File: config.mk
export PLATFORM = ihp-sg13g2
export DESIGN_NAME = dmem_arbiter_flat
export DESIGN_NICKNAME = d
export VERILOG_FILES = /design/src/rtl/dmem_arbiter_if.sv /design/src/rtl/dmem_arbiter.sv /design/src/flat_wrapper.sv
export SDC_FILE = /design/constraint.sdc
export NUM_CORES = 1
export LEC_CHECK = 0
export BUFFER_PORTS_ARGS = -buffer_cell sg13g2_buf_2
export CORE_ASPECT_RATIO = 1.75
export CORE_MARGIN = 24
export CORE_UTILIZATION = 50
export CTS_CLUSTER_DIAMETER = 40
export DETAILED_ROUTE_END_ITERATION = 10
export PLACE_DENSITY = 0.83
export SKIP_CTS_REPAIR_TIMING = 1
export SLEW_MARGIN = 20
export SYNTH_ARGS = -nofsm -noshare
export SYNTH_HDL_FRONTEND = slang
export SYNTH_SLANG_ARGS = --single-unit
File: constraint.sdc
create_clock -name clk -period 1.3 [get_ports clk]
set_clock_uncertainty 0.2 [all_clocks]
set_input_delay 0.26 -clock clk [delete_from_list [all_inputs] [get_ports clk]]
set_output_delay 0.26 -clock clk [all_outputs]
set_load 0.005 [all_outputs]
File: src/rtl/dmem_arbiter_if.sv
// Bus bundle for dmem_arbiter: two requester ports plus the single-port memory side.
// slave = arbiter view, master = requesters and memory together.
interface dmem_arbiter_if #(
    parameter int ADDR_WIDTH = 32,
    parameter int DATA_WIDTH = 32
);
    logic [1:0]            req;
    logic [1:0]            we;
    logic [ADDR_WIDTH-1:0] addr0;
    logic [ADDR_WIDTH-1:0] addr1;
    logic [DATA_WIDTH-1:0] wdata0;
    logic [DATA_WIDTH-1:0] wdata1;
    logic [1:0]            ack;
    logic [DATA_WIDTH-1:0] rdata;
    logic                  err;
    logic                  mem_read;
    logic                  mem_write;
    logic [ADDR_WIDTH-1:0] mem_address;
    logic [DATA_WIDTH-1:0] mem_write_data;
    logic [DATA_WIDTH-1:0] mem_read_data;

    modport slave (
        input  req, we, addr0, addr1, wdata0, wdata1, mem_read_data,
        output ack, rdata, err, mem_read, mem_write, mem_address, mem_write_data
    );

    modport master (
        output req, we, addr0, addr1, wdata0, wdata1, mem_read_data,
        input  ack, rdata, err, mem_read, mem_write, mem_address, mem_write_data
    );
endinterface

File: src/rtl/dmem_arbiter.sv
// Round-robin two-requester arbiter/sequencer for a single-port data memory (IDLE -> ACCESS -> RESP).
// Optional address/alignment fault check is compiled in with `define DMEM_ARB_BOUNDS_CHK_EN.
module dmem_arbiter #(
    parameter int ADDR_WIDTH = 32,
    parameter int DATA_WIDTH = 32,
    parameter int MEM_WORDS  = 4096
) (
    input logic           clk,
    input logic           rst_n,
    dmem_arbiter_if.slave bus
);

    localparam logic [1:0] IDLE   = 2'd0;
    localparam logic [1:0] ACCESS = 2'd1;
    localparam logic [1:0] RESP   = 2'd2;

    logic [1:0]            state;
    logic                  last_grant;
    logic                  cmd_id;
    logic                  cmd_we;
    logic                  cmd_fault;
    logic [ADDR_WIDTH-1:0] cmd_addr;
    logic [DATA_WIDTH-1:0] cmd_wdata;
    logic [DATA_WIDTH-1:0] rdata_q;
    logic                  err_q;

    logic                  sel_id;
    logic                  sel_we;
    logic                  sel_fault;
    logic [ADDR_WIDTH-1:0] sel_addr;
    logic [DATA_WIDTH-1:0] sel_wdata;
    logic                  access_ok;

    always_comb begin
        // NOTE: every variable gets a value before any branch, so no latch can be inferred.
        sel_id = bus.req[1];
        if (bus.req == 2'b11) begin
            sel_id = ~last_grant;
        end
        sel_addr  = sel_id ? bus.addr1  : bus.addr0;
        sel_wdata = sel_id ? bus.wdata1 : bus.wdata0;
        sel_we    = bus.we[sel_id];
    end

`ifdef DMEM_ARB_BOUNDS_CHK_EN
    localparam int unsigned MEM_BYTES = MEM_WORDS * 4;
    assign sel_fault = (sel_addr[1:0] != 2'b00) || (sel_addr >= ADDR_WIDTH'(MEM_BYTES));
`else
    assign sel_fault = 1'b0;
`endif

    always_ff @(posedge clk) begin
        // NOTE: sequential state uses non-blocking assignments only, so all registers update together.
        if (!rst_n) begin
            state      <= IDLE;
            last_grant <= 1'b1;
            cmd_id     <= 1'b0;
            cmd_we     <= 1'b0;
            cmd_fault  <= 1'b0;
            cmd_addr   <= '0;
            cmd_wdata  <= '0;
            rdata_q    <= '0;
            err_q      <= 1'b0;
        end else begin
            case (state)
                IDLE: begin
                    if (|bus.req) begin
                        cmd_id     <= sel_id;
                        cmd_we     <= sel_we;
                        cmd_fault  <= sel_fault;
                        cmd_addr   <= sel_addr;
                        cmd_wdata  <= sel_wdata;
                        last_grant <= sel_id;
                        state      <= ACCESS;
                    end
                end
                ACCESS: begin
                    // Stores and faulted commands return zero data.
                    rdata_q <= (cmd_we || cmd_fault) ? '0 : bus.mem_read_data;
                    err_q   <= cmd_fault;
                    state   <= RESP;
                end
                RESP:    state <= IDLE;
                default: state <= IDLE;
            endcase
        end
    end

    // Strobes are gated by rst_n directly so a reset landing on ACCESS aborts the store.
    assign access_ok          = rst_n && (state == ACCESS) && !cmd_fault;
    assign bus.mem_read       = access_ok && !cmd_we;
    assign bus.mem_write      = access_ok && cmd_we;
    assign bus.mem_address    = cmd_addr;
    assign bus.mem_write_data = cmd_wdata;
    assign bus.ack            = (state == RESP) ? (cmd_id ? 2'b10 : 2'b01) : 2'b00;
    assign bus.rdata          = rdata_q;
    assign bus.err            = err_q;

endmodule

File: src/flat_wrapper.sv
// flat-port wrapper written by rule: the top's interface ports become plain ports
module dmem_arbiter_flat 
#(
    parameter int ADDR_WIDTH = 32,
    parameter int DATA_WIDTH = 32,
    parameter int MEM_WORDS  = 4096
)
  (clk, rst_n, bus_req, bus_we, bus_addr0, bus_addr1, bus_wdata0, bus_wdata1, bus_mem_read_data, bus_ack, bus_rdata, bus_err, bus_mem_read, bus_mem_write, bus_mem_address, bus_mem_write_data);
  dmem_arbiter_if #(.ADDR_WIDTH(ADDR_WIDTH), .DATA_WIDTH(DATA_WIDTH)) bus_i ();
  input logic clk;
  input logic rst_n;
  input wire logic [$bits(bus_i.req)-1:0] bus_req;
  input wire logic [$bits(bus_i.we)-1:0] bus_we;
  input wire logic [$bits(bus_i.addr0)-1:0] bus_addr0;
  input wire logic [$bits(bus_i.addr1)-1:0] bus_addr1;
  input wire logic [$bits(bus_i.wdata0)-1:0] bus_wdata0;
  input wire logic [$bits(bus_i.wdata1)-1:0] bus_wdata1;
  input wire logic [$bits(bus_i.mem_read_data)-1:0] bus_mem_read_data;
  output wire logic [$bits(bus_i.ack)-1:0] bus_ack;
  output wire logic [$bits(bus_i.rdata)-1:0] bus_rdata;
  output wire logic [$bits(bus_i.err)-1:0] bus_err;
  output wire logic [$bits(bus_i.mem_read)-1:0] bus_mem_read;
  output wire logic [$bits(bus_i.mem_write)-1:0] bus_mem_write;
  output wire logic [$bits(bus_i.mem_address)-1:0] bus_mem_address;
  output wire logic [$bits(bus_i.mem_write_data)-1:0] bus_mem_write_data;
  assign bus_i.req = bus_req;
  assign bus_i.we = bus_we;
  assign bus_i.addr0 = bus_addr0;
  assign bus_i.addr1 = bus_addr1;
  assign bus_i.wdata0 = bus_wdata0;
  assign bus_i.wdata1 = bus_wdata1;
  assign bus_i.mem_read_data = bus_mem_read_data;
  assign bus_ack = bus_i.ack;
  assign bus_rdata = bus_i.rdata;
  assign bus_err = bus_i.err;
  assign bus_mem_read = bus_i.mem_read;
  assign bus_mem_write = bus_i.mem_write;
  assign bus_mem_address = bus_i.mem_address;
  assign bus_mem_write_data = bus_i.mem_write_data;
  dmem_arbiter #(.ADDR_WIDTH(ADDR_WIDTH), .DATA_WIDTH(DATA_WIDTH), .MEM_WORDS(MEM_WORDS)) u_core (.clk(clk), .rst_n(rst_n), .bus(bus_i));
endmodule
==> results of run 1 <==
==> sequential cells by signal, indices dropped and copies added (netlist names) <==
name	cells
u_core.bus.mem_address	32
u_core.bus.mem_write_data	32
u_core.bus.rdata	32
u_core.cmd_id	1
u_core.cmd_we	1
u_core.last_grant	1
u_core.state	2
==> stage by stage <==
step	instances	total power, mW
after global placement	1062	6.05
final	1200	9.39
after CTS	1091	8.94
after global routing	1200	9.68
after floorplan	728	5.33
after detailed placement	1063	6.09
==> cell families (layout without fill, tap and decap cells) <==
family | Yosys count | count (layout) | share of synthesized area, %
flops | 101 | 101 | 49.0
simple gates | 111 | 111 | 9.97
buf+inv | 184 | 656 | 13.3
compound gates | 230 | 230 | 27.7
other cells | 2 | 102 | 0.144
==> worst reg2reg max path: cells and delay by family, from the launching register on <==
family	cells	stage delay, ns
buffers and inverters	5	0.46
flip-flops	1	0.18
AO/OA/AOI/OAI	1	0.17
AND/OR/NAND/NOR	2	0.24
==> power by group <==
| part | total, mW | internal, mW | switching [mW] |
|---|---|---|---|
| Clock | 2.86 | 1.87 | 0.993 |
| Combinational | 1.85 | 0.992 | 0.859 |
| Sequential | 4.68 | 4.57 | 0.113 |
==> cells in the final DEF, fill, tap and decap left out, types with 2 or more instances in the layout <==
master	n
a221oi_1	130
and2_1	66
buf_1	79
buf_16	25
buf_2	293
buf_4	14
buf_8	32
dfrbpq_1	101
dlygate4sd3_1	98
inv_1	113
nand2b_2	2
nand3_1	33
nor2_1	3
nor3_2	2
o21ai_1	99
tiehi	101
==> per-layer routing <==
layer	wire [µm]	global-route usage [%]	vias up	share of wire [%]
Metal1	-	-	3390	-
Metal5	62	0	-	0.15
Metal3	15800	17.0	670	39
Metal2	19800	30.7	3545	50
Metal4	4370	0.625	10	11
==> cell type report <==
cell class	count	area share [%]
clock buffers	17	4.39
clock inverters	11	0.351
inverters	104	3.36
multi-input cells	341	22.4
flip-flops and latches	101	29.0
tie cells	102	4.34
repair buffers	524	36.2
==> path summary, 6_finish.rpt <==
kind,cells after the start,end,from
worst min register to register,2,u_core.bus.rdata[6],u_core.bus.rdata[6]
worst min-delay path,4,u_core.state[1],rst_n
worst max register to register,8,u_core.bus.rdata[16],u_core.state[0]
worst max-delay path,6,bus_mem_read,u_core.state[0]
==> flow_metrics.env, run 1 <==
export IMPL_outcome="finished with violations"
export IMPL_avgSynthCellArea_um2=16.1
export IMPL_overflow=0
export IMPL_cts_root_buf="buf_8"
export IMPL_numCtsBuffers=17
export IMPL_diodes=0
export IMPL_die_area_um2=36700
export IMPL_synth_top_area_cell="dfrbpq_1"
export IMPL_drive_above_1_share_pct=30.9
export IMPL_end_kind="output port"
export IMPL_tns_ns=-0.791
export IMPL_drc_errors=0
export IMPL_gp_congestion=0.631
export IMPL_dr_pass1_iters=5
export IMPL_wl_per_cell_um=33.4
export IMPL_clk_latency_ns=0.30
export IMPL_grt_max_degree=17
export IMPL_worstMarginPinSlew_ns=0.226
export IMPL_hold_path_class="in -> reg"
export IMPL_grt_pass1_wl_mm=46.9
export IMPL_setup_violations=18
export IMPL_slew_limit_headroom_pct=91.0
export IMPL_initial_core_util_pct=51.0
export IMPL_vdd_ir_drop_max_v=0.00748
export IMPL_path_cells="buf_2, nand3b_1, nand2b_2, buf_8, inv_4, buf_8"
export IMPL_crit_required_ns=0.84
export IMPL_ys_flop_type="dfrbpq_1"
export IMPL_fmax_mhz=697
export IMPL_drt_vias_per_instance=6.35
export IMPL_grt_pass1_vias=6247
export IMPL_drtIter0Drc=935
export IMPL_worstSetupStartpointType="flip-flop"
export IMPL_synth_area_um2=10100
export IMPL_synth_top_area_share_pct=49.0
export IMPL_die_h_um=236
export IMPL_synth_area_top_cells="dfrbpq_1 49%, a221oi_1 19%, o21ai_1 8.9%"
export IMPL_fp_row_count=49
export IMPL_yosys_top_cells_count="130 x a221oi_1, 103 x inv_1, 101 x dfrbpq_1"
export IMPL_fin_area_um2=17100
export IMPL_violations="max-fanout violations, negative setup slack"
export IMPL_clockBufferDepth=2
export IMPL_grt_setup_unrepaired="yes"
export IMPL_hold_viol=0
export IMPL_yosysMostFrequentCell="a221oi_1"
export IMPL_area_growth_pct=69.0
export IMPL_synth_cell_type_count=21
export IMPL_tapCellCount=0
export IMPL_ys_seq_area_share_pct=49.0
export IMPL_core_um2=19800
export IMPL_dp_hpwl_mm=25.9
export IMPL_arrival_ns=0.97
export IMPL_final_util_pct=86.1
export IMPL_cts_clk_slew_worst_paths_ns=0.03
export IMPL_power_static_leakage_nw=367
export IMPL_cts_sinks=101
export IMPL_final_seq_area_um2=4950
export IMPL_post_route_min_period_ns=1.43
export IMPL_synth_seq_cells=101
export IMPL_die_x_um=155
export IMPL_drv_fanout=1
export IMPL_setup_slack_ns=-0.134
export IMPL_finalMaxSlewViolations=0
export IMPL_postRouteAntennaNets=0
export IMPL_nets=1357
export IMPL_placement_cell_area_um2=14100
export IMPL_io_buffers=265
export IMPL_reg2reg_setup_slack_ns=-0.12
export IMPL_grt_use_total_pct=11.7
export IMPL_fill_cells=604
export IMPL_cts_tree="built"
export IMPL_cellPowerDensity_nw_per_um2=550
export IMPL_crit_top_cell="buf_8"
export IMPL_multi_input_area_um2=3830
export IMPL_antenna_found_initial=0
export IMPL_hold_ws_ns=0.0560
export IMPL_htreeDepth=4
export IMPL_vias=7615
export IMPL_cp_slowest_cell="dfrbpq_1"
export IMPL_fin_crit_sh_pct=110
export IMPL_cpPeakStageDelay_ns=0.18
export IMPL_crit_type="reg -> out"
export IMPL_io_pin_count=267
export IMPL_crit_fanout=4
export IMPL_wl_mm=40.1
export IMPL_cpLargestDelayFamily="buffers and inverters"
export IMPL_yosysWarnings=1
export IMPL_syn_instance_count=628
export IMPL_cap_violations=0
export IMPL_post_place_ws_ns=-0.113
export IMPL_critical_path_buf_inv_count=4
No activity file was read; power rests on OpenSTA's default activity.
==> run 2: changes to the inputs <==
Settings changed: SETUP_SLACK_MARGIN from default to 0.1.
==> run 2 against run 1 <==
Against the previous run: clock power is essentially flat; the flow still finishes with violations (max-fanout violations, negative setup slack); hold slack lost 0.023 ns; critical path depth grew 1; sequential share of layout area grew 0.54 points; count of clock-buffer cells in the layout is the same; fmax is essentially flat; power shrank 1.2%; wire length shrank 5.0%; register-to-register slack is essentially flat.
==> flow_metrics.env, run 2 (same netlist as run 1, synthesis figures left out) <==
export IMPL_outcome="finished with violations"
export IMPL_violations="max-fanout violations, negative setup slack"
export IMPL_antenna_found_initial=0
export IMPL_grt_use_total_pct=11.4
export IMPL_wl_metal2_mm=18.9
export IMPL_core_um2=19800
export IMPL_grt_setup_unrepaired="yes"
export IMPL_overflow=0
export IMPL_clk_latency_ns=0.29
export IMPL_grt_pass1_wl_mm=45.9
export IMPL_htreeDepth=4
export IMPL_crit_type="reg -> reg"
export IMPL_fin_crit_sh_pct=110
export IMPL_multi_input_area_um2=3820
export IMPL_wl_per_cell_um=32.3
export IMPL_finalMaxSlewViolations=0
export IMPL_end_kind="flip-flop"
export IMPL_power_static_leakage_nw=378
export IMPL_fill_cells=635
export IMPL_hold_ws_ns=0.0335
export IMPL_drt_vias_per_instance=6.17
export IMPL_dp_hpwl_mm=25.6
export IMPL_drv_fanout=1
export IMPL_cts_tree="built"
export IMPL_worstSetupStartpointType="flip-flop"
export IMPL_grt_max_degree=17
export IMPL_initial_core_util_pct=51.0
export IMPL_tapCellCount=0
export IMPL_placed_cells=1040
export IMPL_dr_pass1_iters=4
export IMPL_whs_path_depth=4
export IMPL_drive_above_1_share_pct=31.9
export IMPL_worstMarginPinSlew_ns=0.206
export IMPL_grt_pass1_vias=6183
export IMPL_die_x_um=155
export IMPL_crit_required_ns=1.23
export IMPL_hold_viol=0
export IMPL_hold_path_class="in -> reg"
export IMPL_dr_max_layer_used="Metal5"
export IMPL_wl_mm=38.1
export IMPL_drtIter0Drc=680
export IMPL_crit_fanout=8
export IMPL_io_pin_count=267
export IMPL_slew_limit_headroom_pct=91.8
export IMPL_post_route_min_period_ns=1.43
export IMPL_vias=7268
export IMPL_cts_sinks=101
export IMPL_cellInternalPower_mw=7.38
export IMPL_postRouteAntennaNets=0
export IMPL_area_growth_pct=66.0
export IMPL_die_area_um2=36700
export IMPL_clockBufferDepth=2
export IMPL_cts_clk_slew_worst_paths_ns=0.03
export IMPL_diodes=0
export IMPL_cts_root_buf="buf_8"
export IMPL_final_seq_area_um2=4950
export IMPL_seq_power_share_pct=50.4
export IMPL_pwr_share_clk_pct=30.6
export IMPL_mostFrequentLayoutCell="buf_2"
export IMPL_switching_power_mw=1.90
export IMPL_cellPowerDensity_nw_per_um2=553
export IMPL_vdd_ir_drop_max_v=0.00760
export IMPL_gp_congestion=0.635
export IMPL_setup_violations=42
export IMPL_nets=1335
export IMPL_hold_end="u_core.state[1]"
export IMPL_layout_cells_most_common_list="299 x buf_2, 130 x a221oi_1, 112 x inv_1"
export IMPL_cap_violations=0
export IMPL_metal3_length_mm=15.6
export IMPL_final_cells=1178
export IMPL_reg2reg_setup_slack_ns=-0.13
export IMPL_reg2reg_to="u_core.bus.mem_address[16]"
export IMPL_p_comb_share_pct=19.0
export IMPL_drc_errors=0
export IMPL_arrival_ns=1.37
export IMPL_r2r_start="u_core.state[1]"
export IMPL_swShare_pct=20.5
export IMPL_numCtsBuffers=17
export IMPL_die_h_um=236
export IMPL_setup_slack_ns=-0.133
export IMPL_io_buffers=265
export IMPL_wl_metal4_mm=3.48
export IMPL_fp_row_count=49
export IMPL_final_util_pct=84.6
export IMPL_fmax_mhz=698
export IMPL_hold_path_startpoint="rst_n"
export IMPL_r2r_cells=7
run 2: cell count changes in the layout (fill, tap and decap cells not counted), moves of 2 or more:
| cell | delta |
|---|---|
| buf_1 | -25 |
| buf_16 | -4 |
| buf_2 | +6 |
| buf_4 | +2 |
| dfrbpq_1 | -2 |
| dfrbpq_2 | +2 |
| nand2b_1 | +2 |
| nand2b_2 | -2 |
run 2: worst max-delay path by stage:
stage	from	endpoint	slack, ns
floorplan	rst_n	bus_mem_read	0.10
global placement	bus_req[0]	u_core.bus.mem_address[19]	-0.04
detailed placement	bus_req[0]	u_core.bus.mem_address[20]	-0.07
CTS	u_core.state[0]	bus_mem_read	-0.16
global route	u_core.state[1]	u_core.bus.mem_address[16]	-0.20
finish	u_core.state[1]	u_core.bus.mem_address[16]	-0.13
run 2: final cells by class:
cell class / count / share of cell area [%]
tie: 102 / 4.41
sequential: 101 / 29.5
inverter: 104 / 3.43
clock inverter: 11 / 0.357
multi-input combinational: 341 / 22.8
clock buffer: 17 / 4.47
timing repair buffer: 502 / 35.0
run 2: critical path, stage by stage (launching register included):
cell,delay [ns]
dfrbpq_2,0.18
buf_1,0.09
or2_1,0.16
or2_1,0.18
buf_2,0.11
buf_8,0.09
buf_16,0.08
a221oi_1,0.19
run 2: per-stage QoR:
step                total power [mW]  setup TNS, ns  area (µm²)  worst slack (ns)
floorplan                       5.34              0       10900             0.101
detailed placement              6.03         -0.697       13900           -0.0742
global placement                5.99         -0.342       13900           -0.0408
finish                          9.28          -1.46       16800            -0.133
CTS                             8.86         -0.249       14700            -0.162
global route                    9.57          -4.94       16800            -0.196
run 2: power by group through the flow:
stage          Sequential, mW  Clock [mW]  Combinational, mW
2_1_floorplan            4.69           0              0.650
3_3_place_gp             4.69           0               1.30
3_5_place_dp             4.70           0               1.33
4_1_cts                  4.66        2.85               1.34
5_1_grt                  4.69        2.97               1.90
6_report                 4.68        2.84               1.77
run 2: layer usage:
layer   GRT usage (%)  up-vias
Metal2           29.6     3421
Metal5              0        -
Metal1              -     3342
Metal3           16.9      503
Metal4          0.799        2
==> run 3: changes to the inputs <==
Settings changed: RECOVER_POWER from default to 25.
==> run 3 against run 2 <==
Against the previous run: the flow still finishes with violations (max-fanout violations, negative setup slack); highest routed layer unchanged; final area down 0.24%; worst setup slack better by 0.0040 ns; hold slack worse by 0.0020 ns; largest cell class unchanged; die area unchanged; combinational power about the same.
==> flow_metrics.env, run 3 (same netlist as run 1, synthesis figures left out) <==
export IMPL_hold_end="u_core.state[1]"
export IMPL_crit_fanout=8
export IMPL_numCtsBuffers=17
export IMPL_cap_violations=0
export IMPL_fin_crit_sh_pct=110
export IMPL_grt_use_total_pct=11.4
export IMPL_area_growth_pct=65.6
export IMPL_slew_limit_headroom_pct=92.0
export IMPL_r2r_start="u_core.state[1]"
export IMPL_end_kind="flip-flop"
export IMPL_grt_setup_unrepaired="yes"
export IMPL_initial_core_util_pct=51.0
export IMPL_dr_pass1_iters=5
export IMPL_antenna_found_initial=0
export IMPL_fin_area_um2=16700
export IMPL_finalMaxSlewViolations=0
export IMPL_fp_row_count=49
export IMPL_crit_type="reg -> reg"
export IMPL_gp_congestion=0.635
export IMPL_drc_errors=0
export IMPL_wl_per_cell_um=32.4
export IMPL_hold_path_class="in -> reg"
export IMPL_wl_mm=38.1
export IMPL_fmax_mhz=700
export IMPL_vias=7290
export IMPL_overflow=0
export IMPL_r2r_cells=7
export IMPL_drive_above_1_share_pct=30.1
export IMPL_post_route_min_period_ns=1.43
export IMPL_io_buffers=265
export IMPL_clk_latency_ns=0.29
export IMPL_cts_sinks=101
export IMPL_die_h_um=236
export IMPL_worstSetupStartpointType="flip-flop"
export IMPL_diodes=0
export IMPL_startpoint="u_core.state[1]"
export IMPL_placement_cell_area_um2=13900
export IMPL_cts_root_buf="buf_8"
export IMPL_violations="max-fanout violations, negative setup slack"
export IMPL_clockBufferDepth=2
export IMPL_reg2reg_to="u_core.bus.mem_address[16]"
export IMPL_worstMarginPinSlew_ns=0.201
export IMPL_post_place_ws_ns=-0.0742
export IMPL_vdd_ir_drop_max_v=0.00759
export IMPL_postRouteAntennaNets=0
export IMPL_hold_ws_ns=0.0315
export IMPL_tapCellCount=0
export IMPL_nets=1335
export IMPL_mostFrequentLayoutCell="buf_2"
export IMPL_power_mw=9.26
export IMPL_layout_cells_most_common_list="277 x buf_2, 130 x a221oi_1, 112 x inv_1"
export IMPL_drt_vias_per_instance=6.19
export IMPL_final_util_pct=84.4
export IMPL_reg2reg_setup_slack_ns=-0.13
export IMPL_htreeDepth=4
export IMPL_power_static_leakage_nw=377
export IMPL_die_x_um=155
export IMPL_crit_required_ns=1.23
export IMPL_arrival_ns=1.36
export IMPL_cellPowerDensity_nw_per_um2=554
export IMPL_whs_path_depth=4
export IMPL_drtIter0Drc=691
export IMPL_grt_pass1_vias=6183
export IMPL_io_pin_count=267
export IMPL_core_um2=19800
export IMPL_grt_pass1_wl_mm=45.9
export IMPL_outcome="finished with violations"
export IMPL_hold_viol=0
export IMPL_drv_fanout=1
export IMPL_setup_slack_ns=-0.129
export IMPL_hold_path_startpoint="rst_n"
export IMPL_grt_max_degree=17
export IMPL_die_area_um2=36700
export IMPL_setup_violations=42
export IMPL_cts_clk_slew_worst_paths_ns=0.03
export IMPL_cts_tree="built"
export IMPL_dp_hpwl_mm=25.6
## run 3: cell count changes in the layout (fill, tap and decap cells not counted)
cell	previous run	this run
buf_2	299	277
buf_1	54	76
## run 3: how the worst max path moves through the flow
stage | to | slack, ns | cells after the start
after global routing | u_core.bus.mem_address[16] | -0.20 | 7
after floorplan | bus_mem_read | 0.10 | 6
after detailed placement | u_core.bus.mem_address[20] | -0.07 | 6
after global placement | u_core.bus.mem_address[19] | -0.04 | 6
after CTS | bus_mem_read | -0.16 | 5
final | u_core.bus.mem_address[16] | -0.13 | 7
## run 3: per-layer routing
metal / vias to the layer above / wire, µm / GRT usage, %
Metal4: 2 / 3490 / 0.799
Metal5: - / 2 / 0
Metal3: 506 / 15600 / 16.9
Metal2: 3437 / 19000 / 29.6
Metal1: 3345 / - / -
## run 3: power breakdown
| group | switching (mW) | internal (mW) | total (mW) |
|---|---|---|---|
| registers | 0.105 | 4.57 | 4.67 |
| logic | 0.827 | 0.928 | 1.76 |
| clock network | 0.968 | 1.87 | 2.83 |
| total | 1.90 | 7.36 | 9.26 |
## run 3: layout make-up
cell class,instances,area (µm²)
Fill cell,647,3090
Timing Repair Buffer,502,5840
Sequential cell,101,4950
Tie cell,102,740
Clock inverter,11,59.9
Multi-Input combinational cell,341,3820
Clock buffer,17,749
Inverter,104,575
## run 3: critical path, cell delays in order, from the launching register on
cell      delay (ns)
dfrbpq_2        0.18
buf_1           0.08
or2_1           0.16
or2_1           0.18
buf_2           0.11
buf_8           0.09
buf_16          0.08
a221oi_1        0.19
## run 3: stage by stage
step,std cells,TNS (ns)
3_5_place_dp,1040,-0.697
3_3_place_gp,1040,-0.342
6_report,1178,-1.44
5_1_grt,1178,-4.94
4_1_cts,1068,-0.249
2_1_floorplan,728,0
